--- src/rtl/osc_rst_pkg.sv ---
// Shared types and helpers for the oscillator reset sequencer.
// Holds the sequencer state encoding and the counter-width function.
package osc_rst_pkg;

  typedef enum logic [1:0] {
    HOLD      = 2'd0,
    WAIT_LOCK = 2'd1,
    STAGE     = 2'd2,
    RUN       = 2'd3
  } state_e;

  function automatic int cnt_width(
    input int a,
    input int b,
    input int c,
    input int d
  );
    int m;
    m = a;
    if (b > m) m = b;
    if (c > m) m = c;
    if (d > m) m = d;
    cnt_width = (m < 1) ? 1 : $clog2(m + 1);
  endfunction

endpackage

--- src/rtl/osc_rst_sync.sv ---
// Multi-flop synchronizer for one asynchronous level input.
// Clears to 0 under synchronous reset.
module osc_rst_sync #(
  parameter int STAGES = 2
) (
  input  logic clk,
  input  logic reset,
  input  logic d,
  output logic q
);

  logic [STAGES-1:0] sync_q;
  logic [STAGES-1:0] sync_d;

  // Shift the raw level one flop deeper each cycle.
  always_comb begin
    sync_d = {sync_q[STAGES-2:0], d};
  end

  // Synchronizer chain register.
  always_ff @(posedge clk) begin
    if (reset) sync_q <= '0;
    else       sync_q <= sync_d;
  end

  assign q = sync_q[STAGES-1];

endmodule

--- src/rtl/osc_reset_sequencer.sv ---
// Staged periph/core reset release from PLL lock and push-button.
// Define OSC_RST_DEBOUNCE_EN to debounce the synchronized button.
module osc_reset_sequencer
  import osc_rst_pkg::*;
#(
  parameter int HOLD_CYCLES        = 64,
  parameter int LOCK_STABLE_CYCLES = 1024,
  parameter int STAGE_GAP          = 16,
  parameter int SYNC_STAGES        = 2,
  parameter int DEBOUNCE_CYCLES    = 256
) (
  input  logic clk,
  input  logic reset,
  input  logic pll_lock,
  input  logic button_n,
  output logic periph_reset,
  output logic core_reset,
  output logic ready
);

  localparam int CW = cnt_width(HOLD_CYCLES,
    LOCK_STABLE_CYCLES, STAGE_GAP, DEBOUNCE_CYCLES);
  localparam logic [CW-1:0] HOLD_LAST = CW'(HOLD_CYCLES - 1);
  localparam logic [CW-1:0] LOCK_LAST = CW'(LOCK_STABLE_CYCLES - 1);
  localparam logic [CW-1:0] GAP_LAST  = CW'(STAGE_GAP - 1);

  logic lock_s;
  logic btn_raw;
  logic btn_s;

  osc_rst_sync #(.STAGES(SYNC_STAGES)) u_lock_sync (
    .clk   (clk),
    .reset (reset),
    .d     (pll_lock),
    .q     (lock_s)
  );

  osc_rst_sync #(.STAGES(SYNC_STAGES)) u_btn_sync (
    .clk   (clk),
    .reset (reset),
    .d     (~button_n),
    .q     (btn_raw)
  );

`ifdef OSC_RST_DEBOUNCE_EN
  localparam logic [CW-1:0] DB_LAST = CW'(DEBOUNCE_CYCLES - 1);

  logic          btn_db_q;
  logic          btn_db_d;
  logic [CW-1:0] db_cnt_q;
  logic [CW-1:0] db_cnt_d;

  // Follow the raw button only after it differs for the full window.
  always_comb begin
    btn_db_d = btn_db_q;
    db_cnt_d = '0;
    if (btn_raw != btn_db_q) begin
      if (db_cnt_q == DB_LAST) btn_db_d = btn_raw;
      else                     db_cnt_d = db_cnt_q + CW'(1);
    end
  end

  // Debouncer state.
  always_ff @(posedge clk) begin
    if (reset) begin
      btn_db_q <= 1'b0;
      db_cnt_q <= '0;
    end else begin
      btn_db_q <= btn_db_d;
      db_cnt_q <= db_cnt_d;
    end
  end

  assign btn_s = btn_db_q;
`else
  assign btn_s = btn_raw;
`endif

  state_e        state_q;
  state_e        state_d;
  logic [CW-1:0] cnt_q;
  logic [CW-1:0] cnt_d;
  logic [CW-1:0] cnt_inc;
  logic          periph_reset_q;
  logic          periph_reset_d;
  logic          core_reset_q;
  logic          core_reset_d;
  logic          ready_q;
  logic          ready_d;

  // Next state, counter and outputs; aborts override the sequence.
  always_comb begin
    state_d = state_q;
    cnt_d   = cnt_q;
    cnt_inc = (cnt_q == '1) ? cnt_q : cnt_q + CW'(1);
    unique case (state_q)
      HOLD: begin
        if (btn_s) begin
          cnt_d = '0;
        end else if (cnt_q == HOLD_LAST) begin
          state_d = WAIT_LOCK;
          cnt_d   = '0;
        end else begin
          cnt_d = cnt_inc;
        end
      end
      WAIT_LOCK: begin
        if (!lock_s) begin
          cnt_d = '0;
        end else if (cnt_q == LOCK_LAST) begin
          state_d = STAGE;
          cnt_d   = '0;
        end else begin
          cnt_d = cnt_inc;
        end
      end
      STAGE: begin
        if (cnt_q == GAP_LAST) begin
          state_d = RUN;
          cnt_d   = '0;
        end else begin
          cnt_d = cnt_inc;
        end
      end
      RUN: begin
        cnt_d = '0;
      end
      default: begin
        state_d = HOLD;
        cnt_d   = '0;
      end
    endcase
    if (btn_s) begin
      state_d = HOLD;
      cnt_d   = '0;
    end else if (!lock_s &&
                 (state_q == STAGE || state_q == RUN)) begin
      state_d = WAIT_LOCK;
      cnt_d   = '0;
    end
    periph_reset_d = !(state_d == STAGE || state_d == RUN);
    core_reset_d   = (state_d != RUN);
    ready_d        = (state_d == RUN);
  end

  // Sequencer state and registered outputs.
  always_ff @(posedge clk) begin
    if (reset) begin
      state_q        <= HOLD;
      cnt_q          <= '0;
      periph_reset_q <= 1'b1;
      core_reset_q   <= 1'b1;
      ready_q        <= 1'b0;
    end else begin
      state_q        <= state_d;
      cnt_q          <= cnt_d;
      periph_reset_q <= periph_reset_d;
      core_reset_q   <= core_reset_d;
      ready_q        <= ready_d;
    end
  end

  assign periph_reset = periph_reset_q;
  assign core_reset   = core_reset_q;
  assign ready        = ready_q;

endmodule

--- config.mk ---
export PLATFORM = ihp-sg13g2
export DESIGN_NAME = osc_reset_sequencer
export DESIGN_NICKNAME = d
export VERILOG_FILES = /design/src/rtl/osc_rst_pkg.sv /design/src/rtl/osc_rst_sync.sv /design/src/rtl/osc_reset_sequencer.sv
export SDC_FILE = /design/constraint.sdc
export NUM_CORES = 1
export LEC_CHECK = 0
export BUFFER_PORTS_ARGS = -buffer_cell sg13g2_buf_2
export CORE_AREA = 22 22 85 88
export CTS_CLUSTER_SIZE = 8
export DETAILED_ROUTE_END_ITERATION = 12
export DIE_AREA = 0 0 107 110
export PLACE_DENSITY = 0.71
export SLEW_MARGIN = 20
export SYNTH_ARGS = -nofsm -noshare
export SYNTH_HDL_FRONTEND = slang
export SYNTH_SLANG_ARGS = --single-unit
--- constraint.sdc ---
create_clock -name clk -period 1.85 [get_ports clk]
set_clock_uncertainty 0.1 [all_clocks]
set_input_delay 0 -clock clk [delete_from_list [all_inputs] [get_ports clk]]
set_output_delay 0 -clock clk [all_outputs]
set_load 0.05 [all_outputs]
==> impl_metrics.tcl, run 1 <==
set metrics [dict create \
    status "completed" \
    place_congestion 0.453 \
    die_width_um 107 \
    routed_wl_um 2460 \
    hold_class "reg -> reg" \
    antenna_found_initial 0 \
    worst_hold_startpoint "u_btn_sync.sync_q[0]$_SDFF_PP0_" \
    netlist_area_mm2 0.00169 \
    n_antenna_cell 0 \
    antenna_left 0 \
    synth_warnings 1 \
    synthMuxAreaShare 0.0107 \
    max_stage_delay_ns 0.29 \
    core_mm2 0.00404 \
    grt_first_pass_wirelength_um 4160 \
    ios 7 \
    start_kind "flop" \
    grt_use_total 0.0343 \
    cts.repair.resized 0 \
    htreeDepth 2 \
    reg2reg_depth 4 \
    vias 724 \
    slew_viol_final 0 \
    syn_avg_cell_area_um2 17.4 \
    grt_remaining_overflow 0 \
    synth-compound-area-share 0.0987 \
    nFillCells 242 \
    start_util 0.419 \
    crit_path_cell_trace "nand4_1, or4_1, o21ai_1, and2_1" \
    whs_endpoint "u_btn_sync.sync_q[1]$_SDFF_PP0_" \
    cts_tree "built" \
    r2r-end "ready$_SDFF_PP0_" \
    clock-sinks 20 \
    synth-main-ff-cell "dfrbpq_1" \
    wl_per_cell_um 18.8 \
    synthCells 97 \
    worst_slew_pin_slew_ns 0.287 \
    hold_viol 0 \
    synth_comb_area_leader "simple AND/OR/NAND/NOR gates" \
    cts-buffers-inserted 5 \
    drtPass1Iterations 4 \
    grt_max_degree 9 \
    worstHoldPathCells 1 \
    reg2reg_slack_ns 0.54 \
    hpwl_um 1850 \
    drv_fanout 0 \
    drt_iter0_markers 38 \
    r2r-start "cnt_q[0]$_SDFF_PP0_" \
    dpl_cell_area_mm2 0.00188 \
    cap_violations 0 \
    synth-seq-area-share 0.579 \
    synth_seq_cells 20 \
    crit_arrival_ns 1.28 \
    leakagePower_nw 133 \
    die_h_um 110 \
    port_buffers 6 \
    cts_root_buffer "buf_2" \
    insertion_delay_ns 0.19 \
    critPathSlowestCell "or4_1" \
    fin_crit_ns 1.31 \
    cp.required_ns 1.82 \
    path_clk_slew_ns 0.05 \
    grt_pass1_vias 759 \
    drt-vias-per-instance 5.53 \
    cp-end-kind "flop" \
    fin_area_mm2 0.00199 \
    cts_max_path_buffers 2 \
    cp_max_fo 6 \
    p_per_area_mw_per_mm2 376 \
    finalCritPeriodShare 0.707 \
    drc 0 \
    relSlewSlack 0.886 \
    yosys.area_share.simple 0.266 \
    synth_cell_types 25 \
    synth-xor-area-share 0.0172 \
    final_nets 137 \
    fmax_mhz 765 \
    ir_drop_mv 2.77 \
    rsz0062_at_grt "false" \
    tns_ns 0 \
    areaGrowthSynthToFinish_pct 17.9 \
    tap_cells 0 \
    die_area_mm2 0.0118 \
    setup_violations 0 \
    worstSetupPathType "reg -> reg" \
    layout-drive-gt1-share 0.0840 \
    fp-row-count 17 \
]
cells by family after synthesis:
| group | Yosys count |
|---|---|
| AOI/OAI and AO/OA | 17 |
| xor gates and xnor gates | 2 |
| buffers and inverters | 7 |
| DFF | 20 |
| muxes | 1 |
| other | 1 |
| and+or+nand+nor | 49 |
worst max path at each step:
stage,startpoint,endpoint,depth (start not counted)
3_5_place_dp,cnt_q[0]$_SDFF_PP0_,ready$_SDFF_PP0_,4
4_1_cts,cnt_q[0]$_SDFF_PP0_,ready$_SDFF_PP0_,4
2_1_floorplan,cnt_q[0]$_SDFF_PP0_,ready$_SDFF_PP0_,4
5_1_grt,cnt_q[0]$_SDFF_PP0_,cnt_q[0]$_SDFF_PP0_,4
6_report,cnt_q[0]$_SDFF_PP0_,ready$_SDFF_PP0_,4
3_3_place_gp,cnt_q[0]$_SDFF_PP0_,ready$_SDFF_PP0_,4
power by group:
part | total [mW] | switching, mW | internal, mW
clock | 0.137 | 0.0828 | 0.0536
sequential | 0.590 | 0.00468 | 0.585
combinational | 0.0243 | 0.0129 | 0.0114
timing repair:
item	in CTS	in global routing
setup buffers	0	0
hold endpoints to repair	5	0
hold buffers	4	0
final cells by class:
cell class              count  area, um^2  area share
tie cells                  20         145      0.0728
multi-input cells          69         664       0.333
repair buffers             11         127      0.0637
flip-flops and latches     20         980       0.491
inverters                   6        32.7      0.0164
clock buffers               5        45.4      0.0227
per-layer routing:
| metal | global-route usage | vias to the layer above | wire length [um] |
|---|---|---|---|
| Metal2 | 0.0903 | 305 | 1410 |
| Metal1 | - | 406 | - |
| Metal5 | 0 | - | 0 |
| Metal3 | 0.0513 | 13 | 976 |
| Metal4 | 0 | 0 | 74 |
synthesized netlist by cell type (3+ instances only):
master	n	share of area
a21oi_1	9	0.048
o21ai_1	4	0.021
nand3_1	7	0.038
nor2b_1	7	0.038
nand2_1	9	0.039
dfrbpq_1	20	0.58
nor2_1	8	0.034
nor4_1	3	0.019
nor3_1	4	0.021
inv_1	6	0.019
per-stage QoR:
stage / util / cells / total power, mW / worst slack [ns] / hold WS, ns
5_1_grt: 0.493 / 131 / 0.777 / 0.420 / 0.177
3_5_place_dp: 0.466 / 122 / 0.617 / 0.563 / 0.0139
2_1_floorplan: - / 116 / 0.611 / 0.716 / -0.0472
4_1_cts: 0.493 / 131 / 0.759 / 0.540 / 0.161
3_3_place_gp: 0.466 / 122 / 0.616 / 0.617 / 0.0115
6_report: 0.493 / 131 / 0.751 / 0.542 / 0.162
flip-flops by register name, summed over array words and instances, names as in the netlist:
name,cells
cnt_q,11
core_reset,1
periph_reset,1
ready,1
state_q,2
u_btn_sync.sync_q,2
u_lock_sync.sync_q,2
worst max-delay path: cells and delay by family, from the launching register on:
family / cells / cell delay [ns]
AND/OR/NAND/NOR: 3 / 0.68
flip-flops: 1 / 0.24
AO/OA/AOI/OAI: 1 / 0.18
layout by cell type (no fill, tap or decap), types with 2 or more instances in the layout:
cell	instances
a21oi_1	9
a22oi_1	2
dlygate4sd3_1	4
buf_2	11
nand3_1	7
or3_1	2
dfrbpq_1	20
nor3_1	4
nand4_1	2
o21ai_1	4
tiehi	20
nor4_1	3
nor2_1	8
inv_1	6
and2_1	2
nand2_1	9
and4_1	2
nor2b_1	7
(Power assumes the default switching activity.)
==> inputs of run 2 (changes only) <==
- ABC_AREA: not set -> 1
- clock period: 1.85 -> 1.4 ns (I/O delays scaled with it)
==> impl_metrics.tcl, run 2 <==
set metrics [dict create \
    status "completed" \
    htreeDepth 2 \
    reg2reg_slack_ns 0.07 \
    p_per_area_mw_per_mm2 481 \
    cts-buffers-inserted 5 \
    cp-end-kind "flop" \
    worst_slew_pin_slew_ns 0.139 \
    vias 696 \
    port_buffers 6 \
    synth_cell_types 16 \
    areaGrowthSynthToFinish_pct 23.7 \
    place_congestion 0.488 \
    relSlewSlack 0.945 \
    antenna_found_initial 0 \
    slew_viol_final 0 \
    wl_per_cell_um 16.3 \
    synth_common_cells "20 x dfrbpq_1, 17 x inv_1, 15 x a21oi_1" \
    synth.area.top_cells "dfrbpq_1 59%, a21oi_1 8.1%, xnor2_1 6.1%" \
    fin_ws_ns 0.0664 \
    wl_metal3_um 908 \
    crit_family "simple AND/OR/NAND/NOR gates" \
    cp_max_fo 4 \
    n_antenna_cell 0 \
    wl_metal4_um 13 \
    tap_cells 0 \
    crit_path_cell_trace "nand2_2, nor3_2, nand4_1, nor3_2, nand4_1, buf_2, a21oi_1, nor2_1" \
    synthCells 101 \
    cts_root_buffer "buf_2" \
    hold_viol 0 \
    die_width_um 107 \
    fmax_mhz 750 \
    setup_violations 0 \
    wl_metal2_um 1390 \
    grt_remaining_overflow 0 \
    grt_max_degree 9 \
    die_h_um 110 \
    core_mm2 0.00404 \
    leakagePower_nw 130 \
    p_total_mw 0.998 \
    cts_max_path_buffers 2 \
    syn_avg_cell_area_um2 16.6 \
    crit_arrival_ns 1.31 \
    insertion_delay_ns 0.19 \
    worstSetupPathType "reg -> reg" \
    ios 7 \
    start_kind "flop" \
    fin_area_mm2 0.00207 \
    drt-vias-per-instance 4.90 \
    synth_warnings 1 \
    top_register "cnt_q" \
    netlist_area_mm2 0.00167 \
    clock-sinks 20 \
    grt_pass1_vias 709 \
    netlist.area_leader.share 0.585 \
    worst-path-buf-inv 1 \
    cp.required_ns 1.38 \
    synth-seq-area-share 0.585 \
    drc 0 \
    synth-main-ff-cell "dfrbpq_1" \
    start_util 0.414 \
    routed_wl_um 2310 \
    cts_tree "built" \
    critPathSlowestCell "dfrbpq_2" \
    hpwl_um 1780 \
    highest_layer "Metal4" \
    fp-row-count 17 \
    path_clk_slew_ns 0.05 \
    rsz0062_at_grt "true" \
    grt_use_total 0.0313 \
    ir_drop_mv 3.10 \
    finalCritPeriodShare 0.953 \
    fin_crit_ns 1.33 \
    die_area_mm2 0.0118 \
    drtPass1Iterations 3 \
    final_cell_mix "20 x tiehi, 18 x dfrbpq_1, 16 x inv_1" \
    final_nets 148 \
    drv_fanout 0 \
    yosysTopAreaCell "dfrbpq_1" \
    synth_seq_cells 20 \
    fin_cells 142 \
    layout-drive-gt1-share 0.176 \
    antenna_left 0 \
    drt_iter0_markers 27 \
    dpl_cell_area_mm2 0.00189 \
    hold_class "reg -> reg" \
    max_stage_delay_ns 0.20 \
    grt_first_pass_wirelength_um 3920 \
    post-synth-top-count-cell "dfrbpq_1" \
    dp.cells 129 \
    cap_violations 0 \
    nFillCells 241 \
    final_common_cell "tiehi" \
    pre_cts_ws_ns 0.0757 \
    largest_register_ffs 11 \
]
==> run 2: cell types whose count changed after synthesis, moves of 3 or more <==
| cell | previous run | this run |
|---|---|---|
| nand3_1 | 7 | 1 |
| inv_1 | 6 | 17 |
| nor2_1 | 8 | 12 |
| nor4_1 | 3 | 0 |
| a21oi_1 | 9 | 15 |
| nor2b_1 | 7 | 4 |
| xnor2_1 | 1 | 7 |
==> run 2: path summary, 6_finish.rpt <==
kind,startpoint,cells after the start,endpoint
max,cnt_q[0]$_SDFF_PP0_,8,state_q[0]$_SDFF_PP0_
min,u_btn_sync.sync_q[0]$_SDFF_PP0_,1,u_btn_sync.sync_q[1]$_SDFF_PP0_
max reg2reg,cnt_q[0]$_SDFF_PP0_,8,state_q[0]$_SDFF_PP0_
min reg2reg,u_btn_sync.sync_q[0]$_SDFF_PP0_,1,u_btn_sync.sync_q[1]$_SDFF_PP0_
==> run 2: power by group <==
part           internal [mW]  switching (mW)  total (mW)
logic                 0.0186          0.0187      0.0373
clock network         0.0709           0.111       0.182
registers              0.775         0.00360       0.778
total                  0.864           0.133       0.998
==> run 2: stage by stage <==
step	hold slack, ns	TNS, ns	utilization
6_report	0.166	0	0.513
5_1_grt	0.177	-0.0204	0.513
4_1_cts	0.170	0	0.499
3_5_place_dp	0.0116	0	0.467
3_3_place_gp	0.0151	0	0.467
2_1_floorplan	-0.0472	0	-
==> run 2: what timing repair did <==
item	4_1_cts	5_1_grt
resized for setup	0	9
hold endpoints to repair	5	0
hold buffers	5	0
setup endpoints to repair	0	11
setup buffers	0	3
==> run 2: routing by layer <==
layer	up-vias	track usage
Metal3	9	0.0465
Metal4	0	0
Metal5	-	0
Metal2	290	0.0825
Metal1	397	-
==> run 2: kinds of logic after synthesis <==
family | count (synthesis) | share of synthesized area
AOI/OAI and AO/OA | 18 | 0.0975
other | 1 | 0.00433
xor gates and xnor gates | 7 | 0.0607
DFF | 20 | 0.585
buffers and inverters | 17 | 0.0553
and+or+nand+nor | 38 | 0.197
==> run 2: area by class of cell <==
| class | count | area (um^2) | area share |
|---|---|---|---|
| tie cells | 20 | 145 | 0.0701 |
| repair buffers | 17 | 181 | 0.0876 |
| clock buffers | 5 | 45.4 | 0.0219 |
| flip-flops and latches | 20 | 983 | 0.475 |
| multi-input cells | 63 | 622 | 0.300 |
| inverters | 17 | 94.3 | 0.0455 |
==> inputs of run 3 (changes only) <==
- PLACE_DENSITY: 0.71 -> 0.73
- SKIP_LAST_GASP: not set -> 1
- clock period: 1.4 -> 1.2 ns (I/O delays scaled with it)
==> impl_metrics.tcl, run 3 (synthesis gave the netlist of run 2 again) <==
set metrics [dict create \
    status "finished, violations left" \
    violations "negative setup slack" \
    cts_tree "built" \
    n_antenna_cell 0 \
    highest_layer "Metal5" \
    crit_start "cnt_q[3]$_SDFF_PP0_" \
    reg2reg_slack_ns -0.05 \
    die_area_mm2 0.0118 \
    vias 780 \
    p_per_area_mw_per_mm2 533 \
    final_nets 164 \
    grt_pass1_vias 770 \
    fin_crit_ns 1.25 \
    drt_iter0_markers 42 \
    drtPass1Iterations 4 \
    layout-drive-gt1-share 0.267 \
    cap_violations 0 \
    core_mm2 0.00404 \
    leakagePower_nw 126 \
    slew_viol_final 0 \
    start_kind "flop" \
    areaGrowthSynthToFinish_pct 36.1 \
    r2r-end "core_reset$_SDFF_PP1_" \
    htreeDepth 2 \
    ios 7 \
    whs_ns 0.168 \
    drc 0 \
    fin_ws_ns -0.0479 \
    grt_use_total 0.0356 \
    antenna_found_initial 0 \
    fin_cells 161 \
    insertion_delay_ns 0.19 \
    hold_class "reg -> reg" \
    ir_drop_mv 3.08 \
    die_width_um 107 \
    grt_remaining_overflow 0 \
    worstSetupPathType "reg -> reg" \
    place_congestion 0.486 \
    fmax_mhz 801 \
    relSlewSlack 0.937 \
    worst_slew_pin_slew_ns 0.158 \
    largest_register_ffs 11 \
    rsz0062_at_grt "true" \
    tns_ns -0.336 \
    drv_fanout 0 \
    top_register "cnt_q" \
    dp.cells 139 \
    tap_cells 0 \
    antenna_left 0 \
    port_buffers 6 \
    cp_max_fo 4 \
    hpwl_um 1990 \
    dpl_cell_area_mm2 0.00198 \
    setup_violations 14 \
    wl_metal2_um 1700 \
    drt-vias-per-instance 4.84 \
    hold_viol 0 \
    cts-buffers-inserted 5 \
    start_util 0.414 \
    die_h_um 110 \
    finalCritPeriodShare 1.04 \
    wl_per_cell_um 17.5 \
    final_cell_mix "22 x buf_1, 20 x tiehi, 17 x dfrbpq_1" \
    fin_area_mm2 0.00228 \
    crit_arrival_ns 1.23 \
    r2r-start "cnt_q[3]$_SDFF_PP0_" \
    path_clk_slew_ns 0.06 \
    wl_metal4_um 136 \
    cts_max_path_buffers 2 \
    postLayoutCoreUtil 0.564 \
    cp.required_ns 1.18 \
    routed_wl_um 2820 \
    crit_path_end "core_reset$_SDFF_PP1_" \
    grt_max_degree 9 \
    clock-sinks 20 \
    wl_metal3_um 983 \
    grt_first_pass_wirelength_um 4510 \
    cts_root_buffer "buf_2" \
    final_common_cell "buf_1" \
    fp-row-count 17 \
    reg2reg_depth 8 \
    cp-end-kind "flop" \
]
run 3: cell types whose count changed in the layout (fill, tap and decap cells not counted), sizes merged:
cell / delta
buf: +20
dlygate4sd3: -1
run 3: worst min path at each step:
stage,startpoint,to,slack (ns),depth (start not counted)
after floorplan,reset,u_btn_sync.sync_q[1]$_SDFF_PP0_,-0.05,1
after global placement,button_n,u_btn_sync.sync_q[0]$_SDFF_PP0_,0.02,2
after detailed placement,button_n,u_btn_sync.sync_q[0]$_SDFF_PP0_,0.02,2
after CTS,u_lock_sync.sync_q[0]$_SDFF_PP0_,u_lock_sync.sync_q[1]$_SDFF_PP0_,0.17,1
after global routing,u_lock_sync.sync_q[0]$_SDFF_PP0_,u_lock_sync.sync_q[1]$_SDFF_PP0_,0.18,1
final,u_lock_sync.sync_q[0]$_SDFF_PP0_,u_lock_sync.sync_q[1]$_SDFF_PP0_,0.17,1
run 3: worst max-delay path, cell delays in order, from the launching register on:
cell and delay [ns]:
dfrbpq_2 0.21, inv_2 0.03, nor3_2 0.11, nand4_1 0.15, nor3_2 0.11, nand4_1 0.13
buf_2 0.14, a21oi_2 0.10, nand2_1 0.06
run 3: timing repair:
action	4_1_cts	5_1_grt
hold buffers	4	0
setup endpoints to repair	14	16
resized for setup	13	11
setup buffers	11	1
hold endpoints to repair	5	0
pin swaps	8	6
run 3: routing by layer:
metal	GRT usage	vias up
Metal2	0.106	317
Metal5	0	-
Metal4	0	2
Metal1	-	434
Metal3	0.0433	27
run 3: metrics by stage:
step	total power [mW]	setup WS [ns]
final	1.21	-0.0479
after global routing	1.25	-0.126
after CTS	1.22	-0.109
after detailed placement	0.959	-0.0838
after global placement	0.957	0.00417
after floorplan	0.943	-0.0988
run 3: layout make-up:
type                            instances  area [um^2]
Fill cell                             198         1760
Sequential cell                        20          985
Multi-Input combinational cell         63          679
Timing Repair Buffer                   33          299
Tie cell                               20          145
Inverter                               17          103
Clock buffer                            8         67.1
run 3: power breakdown:
part | total (mW) | switching [mW] | internal [mW]
logic | 0.0555 | 0.0287 | 0.0268
registers | 0.906 | 0.00368 | 0.902
clock network | 0.253 | 0.142 | 0.111
total | 1.21 | 0.175 | 1.04
